--- src/rtl/aes_sbox_word_sched_pkg.sv ---
// Shared types and helpers for the masked S-box word sequencer.
// Share slicing, affine constant and FSM encoding live here.
package aes_sbox_word_sched_pkg;

    typedef enum logic [1:0] {
        IDLE  = 2'd0,
        ISSUE = 2'd1,
        DRAIN = 2'd2,
        DONE  = 2'd3
    } state_t;

    localparam logic [7:0] AFFINE_CONST = 8'h63;

    function automatic logic [7:0] share_byte(
        input logic [31:0] w,
        input logic [1:0]  b
    );
        return w[8*b +: 8];
    endfunction

    function automatic logic [7:0] affine_add(
        input logic [7:0] x,
        input logic       en
    );
        return en ? (x ^ AFFINE_CONST) : x;
    endfunction

endpackage

--- src/rtl/aes_sbox_word_collect.sv ---
// Tracks in-flight bytes through the S-box pipeline and reassembles
// the substituted bytes into the output word.
module aes_sbox_word_collect #(
    parameter int SHARES       = 2,
    parameter int SBOX_LATENCY = 5,
    parameter int ADD_AFFINE   = 1
) (
    input  logic                  clk,
    input  logic                  rst_n,
    input  logic                  push,
    input  logic [8*SHARES-1:0]   sbox_out,
    output logic                  last,
    output logic [32*SHARES-1:0]  word
);
    import aes_sbox_word_sched_pkg::*;

    logic [SBOX_LATENCY-1:0] vsr;
    logic [1:0]              cap_cnt;
    logic                    tail;

    assign tail = vsr[SBOX_LATENCY-1];
    assign last = tail && (cap_cnt == 2'd3);

    always_ff @(posedge clk or negedge rst_n) begin
        if (!rst_n) begin
            vsr     <= '0;
            cap_cnt <= 2'd0;
            word    <= '0;
        end else begin
            vsr[0] <= push;
            for (int i = 1; i < SBOX_LATENCY; i++) begin
                vsr[i] <= vsr[i-1];
            end
            // Results return in issue order, so a counter is enough.
            if (tail) begin
                cap_cnt <= cap_cnt + 2'd1;
                for (int s = 0; s < SHARES; s++) begin
                    word[s*32 + 8*cap_cnt +: 8] <= affine_add(
                        sbox_out[s*8 +: 8],
                        (ADD_AFFINE != 0) && (s == 0));
                end
            end
        end
    end

endmodule

--- src/rtl/aes_sbox_word_sched.sv ---
// Feeds one pipelined masked S-box a byte per cycle from a 32-bit
// word, gated by PRNG availability, and returns the substituted word.
module aes_sbox_word_sched #(
    parameter int SHARES       = 2,
    parameter int SBOX_LATENCY = 5,
    parameter int ADD_AFFINE   = 1
) (
    input  logic                  ClkxCI,
    input  logic                  RstxBI,
    input  logic [32*SHARES-1:0]  _DataxDI,
    input  logic                  InValidxSI,
    output logic                  InReadyxSO,
    output logic [8*SHARES-1:0]   _SboxInxDO,
    input  logic [8*SHARES-1:0]   _SboxOutxDI,
    input  logic                  RandValidxSI,
    output logic                  RandReqxSO,
    output logic [32*SHARES-1:0]  _DataxDO,
    output logic                  OutValidxSO,
    input  logic                  OutReadyxSI,
    output logic                  BusyxSO
);
    import aes_sbox_word_sched_pkg::*;

    state_t                state;
    logic [1:0]            issue_cnt;
    logic [32*SHARES-1:0]  in_word;
    logic                  issue;
    logic                  last;

    assign issue       = (state == ISSUE) && RandValidxSI;
    assign RandReqxSO  = issue;
    assign InReadyxSO  = (state == IDLE);
    assign OutValidxSO = (state == DONE);
    assign BusyxSO     = (state != IDLE);

    // Idle cycles drive zero so no stale share reaches the S-box.
    always_comb begin
        _SboxInxDO = '0;
        if (issue) begin
            for (int s = 0; s < SHARES; s++) begin
                _SboxInxDO[s*8 +: 8] =
                    share_byte(in_word[s*32 +: 32], issue_cnt);
            end
        end
    end

    always_ff @(posedge ClkxCI or negedge RstxBI) begin
        if (!RstxBI) begin
            state     <= IDLE;
            issue_cnt <= 2'd0;
            in_word   <= '0;
        end else begin
            unique case (state)
                IDLE: begin
                    if (InValidxSI) begin
                        in_word   <= _DataxDI;
                        issue_cnt <= 2'd0;
                        state     <= ISSUE;
                    end
                end
                ISSUE: begin
                    if (RandValidxSI) begin
                        issue_cnt <= issue_cnt + 2'd1;
                        if (issue_cnt == 2'd3) begin
                            state <= DRAIN;
                        end
                    end
                end
                DRAIN: begin
                    if (last) begin
                        state <= DONE;
                    end
                end
                DONE: begin
                    if (OutReadyxSI) begin
                        state <= IDLE;
                    end
                end
            endcase
        end
    end

    aes_sbox_word_collect #(
        .SHARES       (SHARES),
        .SBOX_LATENCY (SBOX_LATENCY),
        .ADD_AFFINE   (ADD_AFFINE)
    ) u_collect (
        .clk      (ClkxCI),
        .rst_n    (RstxBI),
        .push     (issue),
        .sbox_out (_SboxOutxDI),
        .last     (last),
        .word     (_DataxDO)
    );

endmodule

--- config.mk ---
export PLATFORM = ihp-sg13g2
export DESIGN_NAME = aes_sbox_word_sched
export DESIGN_NICKNAME = d
export VERILOG_FILES = /design/src/rtl/aes_sbox_word_sched_pkg.sv /design/src/rtl/aes_sbox_word_collect.sv /design/src/rtl/aes_sbox_word_sched.sv
export SDC_FILE = /design/constraint.sdc
export NUM_CORES = 1
export LEC_CHECK = 0
export BUFFER_PORTS_ARGS = -buffer_cell sg13g2_buf_2
export CAP_MARGIN = 5
export CORE_MARGIN = 24
export CORE_UTILIZATION = 53
export CTS_CLUSTER_SIZE = 6
export DETAILED_ROUTE_END_ITERATION = 8
export GPL_TIMING_DRIVEN = 0
export MAX_ROUTING_LAYER = Metal4
export PLACE_DENSITY = 0.89
export RECOVER_POWER = 100
export SKIP_CTS_REPAIR_TIMING = 1
export SYNTH_ARGS = -nofsm -noshare
export SYNTH_HDL_FRONTEND = slang
export SYNTH_SLANG_ARGS = --single-unit
--- constraint.sdc ---
create_clock -name ClkxCI -period 1 [get_ports ClkxCI]
set_input_delay 0.2 -clock ClkxCI [delete_from_list [all_inputs] [get_ports ClkxCI]]
set_output_delay 0.2 -clock ClkxCI [all_outputs]
set_load 0.02 [all_outputs]
# After elaboration in Yosys (flattened, before gate mapping)

Cells that the tools add are included.

Register bits after elaboration: 139
Input bits: 85
Logic and storage cells: 48

Add/subtract/negate cells: 5
Equality and inequality tests: 10
Shift-type cells: 6
Multiplexer cells: 12
Bitwise gates (word level): 1
Reduce and logical (&&, ||, !) cells: 8

Operators by type and width:

| cell                                                                    | number |
|---|---|
| 64-bit bitwise mux                                                      | 2 |
| 8-bit by 34-bit variable shift with 64-bit output, first input constant | 2 |
| 8-bit by 34-bit variable part select with 64-bit output                 | 2 |
| 32-bit by 6-bit variable part select with 8-bit output                  | 2 |
| 32-bit negation with 34-bit output                                      | 1 |
| 5-bit negation with 34-bit output                                       | 1 |
| 16-bit 2-to-1 mux                                                       | 1 |
| 2-bit 2-to-1 mux                                                        | 7 |
| 2-bit == test, second input constant                                    | 4 |
| 2-bit case mux with 4 select lines                                      | 1 |
| 6-bit by 5-bit adder with 7-bit output, first input constant            | 1 |
| 2-bit inequality test, second input constant                            | 3 |
| 5-bit AND reduction                                                     | 1 |
| 2-bit by 1-bit adder with 2-bit output, second input constant           | 2 |
| 2-bit by 1-bit inequality test with 1-bit output, second input constant | 2 |
| 4-bit inverter                                                          | 1 |
| 2-bit case mux with 2 select lines                                      | 1 |
| 2-bit nonzero test                                                      | 2 |
| 3-bit AND reduction                                                     | 1 |
| 2-bit by 1-bit == test with 1-bit output, second input constant         | 1 |
| 1-bit logical AND                                                       | 2 |
| 2-bit logical NOT                                                       | 1 |
| 2-bit AND reduction                                                     | 1 |

# Depth between registers and ports, before layout

Gate-level depths: netlist of the first run.

Word-level depth: 4
Depth in mapped cells: 6
Gate-level depth less buffers: 3

# Cells and area by module

From an unflattened synthesis of the first run, not the netlist that was laid out.

Cell total of the unflattened synthesis: 370
Area, all modules: 10811.9 um^2

By module, submodules not included:

| module                | times used | cells each | area each (um^2) | seq. area each (um^2) |
|---|---|---|---|---|
| aes_sbox_word_sched   | 1          | 201        | 5933.0           | 3331.2 |
| aes_sbox_word_collect | 1          | 169        | 4878.9           | 3478.2 |

# Worst setup path before layout of the first run

OpenSTA, ideal clock, no wires.

Path kind: reg-to-output
Start point: register state[0]
End point: output _SboxInxDO[10]
Arrival time: 775 ps
Required time: 800 ps
Path slack: 25 ps
Cell stages (with the launch flop): 6
Path buffers: 3
Cells stage by stage: dfrbpq_1 -> buf_16 -> nand3b_1 -> buf_2 -> buf_1 -> nor2b_1

Word-level cells in the longest chain between the ends: 3

RTL lines:

| item                                     | line                      | text |
|---|---|---|
| from (decl)                              | aes_sbox_word_sched.sv:24 | `state_t state;` |
| from (signal assigned)                   | aes_sbox_word_sched.sv:49 | `state <= IDLE;` |
| from (signal assigned)                   | aes_sbox_word_sched.sv:58 | `state <= ISSUE;` |
| from (signal assigned)                   | aes_sbox_word_sched.sv:65 | `state <= DRAIN;` |
| 2-bit by 1-bit == test with 1-bit output | aes_sbox_word_sched.sv:30 | `assign issue = (state == ISSUE) && RandValidxSI;` |
| 1-bit logical AND                        | aes_sbox_word_sched.sv:30 |  |
| 16-bit 2-to-1 mux                        | aes_sbox_word_sched.sv:39 | `if (issue) begin` |
| to (decl)                                | aes_sbox_word_sched.sv:13 | `output logic [8*SHARES-1:0] _SboxInxDO,` |

Every way passes these cells.

# Worst setup path in the final report of the first run

Same ends and word-level chain as after synthesis.

==> results.cfg, run 1 <==
[timing]
finalHoldViolCount = 0
tns_ns = -22.65
rsz0062_at_grt = yes
drv_fanout = 1
slew_viol_final = 0
worst_slack_ns = -0.4429
min_period_ns = 1.443
finalClockSkew_ns = 0.01395
setup_viol = 98
tightest_slew_ns = 0.2726
fmax_ghz = 0.6931
max-slew-margin-rel_pct = 89.13
timing.final.crit_share_pct = 144.3

[logic_synthesis]
synth_cell_types = 26
synth_cells = 374
synth_area_leaders = dfrbpq_1, mux2_1, mux4_1, buf_16, o21ai_1
synth_top_cell_area_share_pct = 62.78
ys_warn_count = 1
synth-seq-area-share_pct = 62.78
ys_seq_elements = 139
synthesis.area_sq_um = 10850
syn_nets = 459
yosys.area.top_type = dfrbpq_1
avgSynthCellArea_sq_um = 29.00

[pwr]
intPower_mw = 21.08
switching_share_pct = 24.74
seqPwrFrac_pct = 44.4
p_leak_nw = 487.8
clkPwrFrac_pct = 24.8
powerDensity_nw_per_um2 = 1840
p_switching_mw = 6.930
total_power_mw = 28.01
power_frac_comb_pct = 30.8
peakVddDrop_mv = 19.47

[finish]
area_delta_synth_final_pct = 40.36
final_util_pct = 76.10
drive_gt1_share_pct = 43.07
n_antenna_cell = 0
nets = 754
final_cell_area_sq_um = 15220

[clock_network]
cts_root_buffer = buf_8
clock_latency_ns = 0.38
clkTransAtPathRegs_ns = 0.03
cts_buffers = 49
cts_buffer_depth = 3
cts_tree = built
cts_num_sinks = 139
htreeDepth = 5

[global_route]
grt_usage_pct = 13.05
grt_pass1_vias = 4484
grt_pass1_wl_um = 37430
grt_overflow = 0
antenna_found_initial = 0
grt_max_degree = 17

[routing]
wirelength_um = 28500
via_per_inst = 6.482
num_vias = 4395
first_pass_iters = 4
routedWlPerCell_um = 42.03
drt-initial-drc-count = 321
drcViolationCount = 0
ant_nets = 0

[worst_setup_path]
reg2reg_to = in_word[6]
critPathCaptureType = output pin
cp-startpoint = state[0]
rr_worst_depth = 11
r2r_slack_ns = -0.32
critPathRequiredTime_ns = 0.80
r2r_start = state[0]
worstSetupPathType = reg2out
arrival_ns = 1.24
cp-start-kind = flop
critPathMaxFanout = 5

[placement]
dp_hpwl_um = 18110
io_buffers = 168
gp_congestion = 0.7317
dp_slack_ns = -0.9015
dpl-instance-area_sq_um = 12690

[status]
status = finished with violations
violations = max-fanout violations, negative setup slack

[floorplanning]
fp.dieW_um = 191.1
initial_core_util_pct = 54.22
dieArea_sq_um = 36500
coreArea_sq_um = 20010
num_io_pins = 169
die_h_um = 191.1
n_tap_cell = 0
fp-row-count = 37

[hold_path]
min-delay-start = _SboxOutxDI[1]
hold_path_class = in2reg
hold_end = u_collect.word[25]
holdPathStages = 2

[run]
max_cap_violations = 0
-- how the worst max path moves through the flow --
stage	end	cells past startpoint
final	_SboxInxDO[10]	7
after detailed placement	in_word[55]	9
after global placement	u_collect.word[59]	1
after floorplan	_SboxInxDO[10]	5
after global routing	_SboxInxDO[10]	7
after CTS	in_word[55]	9
-- metrics by stage --
step,hold slack [ns],cells
floorplan,0.1836,374
global placement,0.1840,542
detailed placement,0.1842,586
CTS,-0.008904,646
global route,-0.01349,678
finish,0.008532,678
-- metal layers --
metal	routed length, um	GRT usage [%]	vias up
Metal1	-	-	2072
Metal2	15080	23.91	2178
Metal3	12290	14.58	145
Metal4	1122	0.2086	0
Metal5	0	-	-
-- synth_stat cells --
master and count:
nand2_2 1, nand3_1 3, buf_8 1, buf_16 10, nand2b_1 2, inv_1 3, buf_1 5, dfrbpq_1 139
or2_1 1, nand2_1 14, mux2_2 5, nor2_1 1, o21ai_1 23, nand3b_1 3, nor2b_1 17, a22oi_1 2
and2_1 2, xor2_1 1, buf_2 5, xnor2_1 1, nand2b_2 1, buf_4 6, mux2_1 109, a21oi_1 2
nor2_2 1, mux4_1 16
-- cells in the final DEF (no fill, tap or decap), types with 2 or more instances in the layout --
master | netlist | layout
buf_2 | 5 | 178
dfrbpq_1 | 139 | 135
mux2_1 | 109 | 109
buf_8 | 1 | 57
buf_1 | 5 | 44
buf_16 | 10 | 34
o21ai_1 | 23 | 23
mux4_1 | 16 | 16
nand2_1 | 14 | 14
nor2b_1 | 17 | 12
inv_1 | 3 | 12
nor2b_2 | 0 | 5
mux2_2 | 5 | 5
dlygate4sd3_1 | 0 | 4
dfrbpq_2 | 0 | 4
nand3b_1 | 3 | 3
nand3_1 | 3 | 3
buf_4 | 6 | 3
nand2b_1 | 2 | 2
a22oi_1 | 2 | 2
a21oi_1 | 2 | 2
-- state kept, by name (all words and copies together) (netlist names) --
signal,flops
u_collect.word,64
u_collect.vsr,5
u_collect.cap_cnt,2
state,2
in_word,64
issue_cnt,2
-- critical path, stage by stage (launching register included) --
cell      delay, ns
dfrbpq_2       0.19
buf_8          0.08
nand3b_1       0.14
buf_8          0.13
buf_16         0.08
buf_1          0.08
nor2b_1        0.07
buf_2          0.12
-- power groups by stage --
stage	sequential, mW	combinational (mW)	clock [mW]
final	12.4	8.61	6.94
after CTS	12.3	7.46	6.92
after global placement	12.2	6.97	0
after detailed placement	12.3	7.30	0
after global routing	12.6	9.02	7.25
after floorplan	12.7	4.23	0
-- final cells by class --
cell class | count | area [sq um]
flip-flops and latches | 139 | 6817
fillers | 642 | 4781
multi-input cells | 205 | 3395
repair buffers | 248 | 2803
clock buffers | 49 | 1504
plain buffers | 23 | 622.3
clock inverters | 11 | 59.88
inverters | 3 | 23.59
-- kinds of logic after synthesis --
| group | share of synthesized area (%) |
|---|---|
| DFF | 62.78 |
| and+or+nand+nor | 3.781 |
| muxes | 24.77 |
| xor gates and xnor gates | 0.2676 |
| buffers and inverters | 6.106 |
| AOI/OAI and AO/OA | 2.291 |
Note: power is estimated with default switching activity, not from simulation.
==> run 2: changes to the inputs <==
PLACE_DENSITY = 0.92   (was 0.89)
==> results.cfg, run 2 (synthesis gave the netlist of run 1 again) <==
[hold_path]
hold_end = u_collect.word[25]
holdPathStages = 2
min-delay-start = _SboxOutxDI[1]
hold_path_class = in2reg

[timing]
fmax_ghz = 0.6914
min_period_ns = 1.446
max-slew-margin-rel_pct = 89.16
worst_slack_ns = -0.4463
finalClockSkew_ns = 0.01221
tns_ns = -13.16
slew_viol_final = 0
tightest_slew_ns = 0.2717
setup_viol = 95
timing.final.crit_share_pct = 144.6
finalHoldViolCount = 0
drv_fanout = 1
rsz0062_at_grt = yes

[worst_setup_path]
worstSetupPathType = reg2out
reg2reg_to = in_word[32]
cp-start-kind = flop
r2r_slack_ns = -0.15
critPathCaptureType = output pin
critPathRequiredTime_ns = 0.80
rr_worst_depth = 9
r2r_start = state[0]
critPathMaxFanout = 4
arrival_ns = 1.25

[global_route]
grt_overflow = 0
grt_usage_pct = 12.68
antenna_found_initial = 0
grt_pass1_vias = 4535
grt_max_degree = 17
grt_pass1_wl_um = 36860

[floorplanning]
n_tap_cell = 0
fp-row-count = 37
fp.dieW_um = 191.1
coreArea_sq_um = 20010
die_h_um = 191.1
initial_core_util_pct = 54.22
num_io_pins = 169
dieArea_sq_um = 36500

[clock_network]
cts_num_sinks = 139
clock_latency_ns = 0.37
cts_buffer_depth = 3
cts_tree = built
clkTransAtPathRegs_ns = 0.02
cts_root_buffer = buf_8
htreeDepth = 5
cts_buffers = 49

[routing]
via_per_inst = 6.514
wirelength_um = 28280
drcViolationCount = 0
num_vias = 4358
wl_metal3_um = 12460
routedWlPerCell_um = 42.28
ant_nets = 0
drt-metal2-wl_um = 14770
first_pass_iters = 4
drt-initial-drc-count = 248
wl_metal4_um = 1053

[placement]
dp_hpwl_um = 18530
io_buffers = 168
gp_congestion = 0.7422

[finish]
n_antenna_cell = 0
drive_gt1_share_pct = 43.80
fillCellCount = 631
reg_top3 = in_word x64, u_collect.word x64, u_collect.vsr x5
final_cell_mix = buf_2, dfrbpq_1, mux2_1, buf_8, buf_1
final_util_pct = 75.92
final_common_cell = buf_2
area_delta_synth_final_pct = 40.03
nets = 745

[status]
violations = max-fanout violations, negative setup slack
status = finished with violations

[run]
max_cap_violations = 0

[pwr]
powerDensity_nw_per_um2 = 1844
total_power_mw = 28.00
p_leak_nw = 490.2
peakVddDrop_mv = 18.56
## run 2: per-stage QoR
step,area (sq um),setup WS (ns),hold slack (ns),cells
global placement,12370,-1.059,0.1839,542
detailed placement,12690,-0.9551,0.1842,586
global route,15190,-0.5034,-0.001613,669
floorplan,10850,0.02515,0.1836,374
finish,15190,-0.4463,0.02259,669
CTS,14250,-0.9590,-0.01655,646
## run 2: per-layer routing
layer,GRT usage (%),share of wire [%],vias up
Metal3,15.03,44,138
Metal5,-,0,-
Metal2,22.04,52,2160
Metal1,-,-,2060
Metal4,0.2946,3.7,0
## run 2: where the power goes
part	switching, mW	internal [mW]
Clock	2.08	4.77
Combinational	3.63	5.08
Sequential	1.12	11.3
Total	6.83	21.2
## run 2: worst max-delay path: stages, from the launching register on
cell      delay, ns
dfrbpq_2       0.19
buf_8          0.08
nand3b_1       0.11
buf_8          0.12
buf_16         0.07
buf_2          0.09
nor2b_1        0.09
buf_2          0.14
## run 2: worst max-delay path by stage
| stage | endpoint | cells after the start | slack (ns) | from |
|---|---|---|---|---|
| 2_1_floorplan | _SboxInxDO[10] | 5 | 0.03 | state[0] |
| 3_3_place_gp | u_collect.word[58] | 1 | -1.06 | RstxBI |
| 3_5_place_dp | in_word[52] | 9 | -0.96 | state[0] |
| 4_1_cts | in_word[52] | 9 | -0.96 | state[0] |
| 5_1_grt | _SboxInxDO[9] | 7 | -0.50 | state[0] |
| 6_report | _SboxInxDO[9] | 7 | -0.45 | state[0] |
## run 2: layout make-up
cell class | instances | area (sq um) | share of cell area [%]
Clock inverter | 11 | 59.88 | 0.3942
Inverter | 3 | 19.96 | 0.1314
Clock buffer | 49 | 1504 | 9.903
Sequential cell | 139 | 6817 | 44.88
Multi-Input combinational cell | 205 | 3406 | 22.42
Buffer | 22 | 606.0 | 3.990
Timing Repair Buffer | 240 | 2776 | 18.28
==> run 3: changes to the inputs <==
CORE_ASPECT_RATIO = 0.5   (was default)
SLEW_MARGIN = 0   (was default)
==> results.cfg, run 3 (synthesis gave the netlist of run 1 again) <==
[timing]
max-slew-margin-rel_pct = 89.68
slew_viol_final = 0
tns_ns = -21.94
finalHoldViolCount = 0
timing.final.crit_share_pct = 144.1
finalClockSkew_ns = 0.007961
tightest_slew_ns = 0.2587
rsz0062_at_grt = yes
whs_ns = 0.02885
fmax_ghz = 0.6940
min_period_ns = 1.441
setup_viol = 123
drv_fanout = 1
worst_slack_ns = -0.4408

[floorplanning]
initial_core_util_pct = 54.61
num_io_pins = 169
fp-row-count = 26
n_tap_cell = 0
coreArea_sq_um = 19860
fp.dieW_um = 250.3
dieArea_sq_um = 37340
die_h_um = 149.2

[clock_network]
clock_latency_ns = 0.37
htreeDepth = 5
cts_buffer_depth = 3
cts_tree = built
cts_buffers = 49
cts_num_sinks = 139
clkTransAtPathRegs_ns = 0.03
cts_root_buffer = buf_8

[finish]
area_delta_synth_final_pct = 38.98
final_util_pct = 75.90
n_antenna_cell = 0
final_common_cell = buf_2
reg_top3 = in_word x64, u_collect.word x64, u_collect.vsr x5
final_cell_area_sq_um = 15070
stdcell_count = 661
drive_gt1_share_pct = 43.12
fillCellCount = 640
final_cell_mix = buf_2, dfrbpq_1, mux2_1, buf_8, buf_1
regArea_sq_um = 6819
multi_input_area_sq_um = 3415
nets = 737

[status]
violations = max-fanout violations, negative setup slack
status = finished with violations

[pwr]
p_leak_nw = 486.4
powerDensity_nw_per_um2 = 1858
peakVddDrop_mv = 41.35
total_power_mw = 28.00

[placement]
dp_hpwl_um = 18450
dpl-instance-area_sq_um = 12680
dp_slack_ns = -0.9052
gp_congestion = 0.6029
dp_cells = 585
io_buffers = 168

[routing]
ant_nets = 0
via_per_inst = 6.714
drt-initial-drc-count = 448
drcViolationCount = 0
first_pass_iters = 5
num_vias = 4438
routedWlPerCell_um = 42.94
wirelength_um = 28380

[worst_setup_path]
worstSetupPathType = reg2out
cp-start-kind = flop
critPathRequiredTime_ns = 0.80
critPathMaxFanout = 8
critPathCaptureType = output pin
arrival_ns = 1.24

[global_route]
grt_usage_pct = 12.07
antenna_found_initial = 0
grt_max_degree = 17
grt_pass1_wl_um = 35780
grt_pass1_vias = 4411
grt_overflow = 0

[run]
max_cap_violations = 0

[hold_path]
hold_path_class = in2reg
-- run 3: changes by cell type in the layout (fill, tap and decap cells not counted) --
cell	delta
and2_1	+1
buf_16	-3
nor2b_1	-3
and2_2	-1
buf_4	-3
dlygate4sd3_1	-1
dfrbpq_1	-1
dfrbpq_2	+1
nor2b_2	+3
buf_1	+4
buf_2	-11
buf_8	+6
-- run 3: layer usage --
layer   vias up  global-route usage, %  wire length, um
Metal1     2038                      -                -
Metal2     2184                  24.25            16570
Metal3      216                  11.33             9733
Metal4        0                 0.8312             2084
Metal5        -                      -                0
-- run 3: layout make-up --
| type | instances | area share (%) |
|---|---|---|
| Buffer | 23 | 3.936 |
| Clock inverter | 11 | 0.3972 |
| Multi-Input combinational cell | 205 | 22.65 |
| Clock buffer | 49 | 9.978 |
| Sequential cell | 139 | 45.23 |
| Timing Repair Buffer | 231 | 17.67 |
| Inverter | 3 | 0.1324 |
-- run 3: path summary, 6_finish.rpt --
| kind | from | end | slack, ns | cells past startpoint |
|---|---|---|---|---|
| worst max register to register | state[0] | in_word[32] | -0.31 | 11 |
| worst max-delay path | issue_cnt[0] | _SboxInxDO[4] | -0.44 | 5 |
| max in group asynchronous | RstxBI | in_word[19] | 0.08 | 4 |
| worst min-delay path | _DataxDI[34] | in_word[34] | 0.03 | 2 |
| min in group asynchronous | RstxBI | in_word[52] | 0.28 | 2 |
| worst min register to register | u_collect.vsr[2] | u_collect.vsr[3] | 0.20 | 0 |
-- run 3: power by group --
| part | internal, mW | switching [mW] | total, mW |
|---|---|---|---|
| clock network | 4.77 | 2.06 | 6.83 |
| registers | 11.3 | 1.10 | 12.4 |
| logic | 5.10 | 3.65 | 8.75 |
-- run 3: worst max-delay path, stage by stage, from the launching register on --
cell and delay [ns]:
dfrbpq_2 0.20, buf_8 0.09, buf_16 0.08, mux4_1 0.21, nor2b_1 0.15, buf_2 0.15
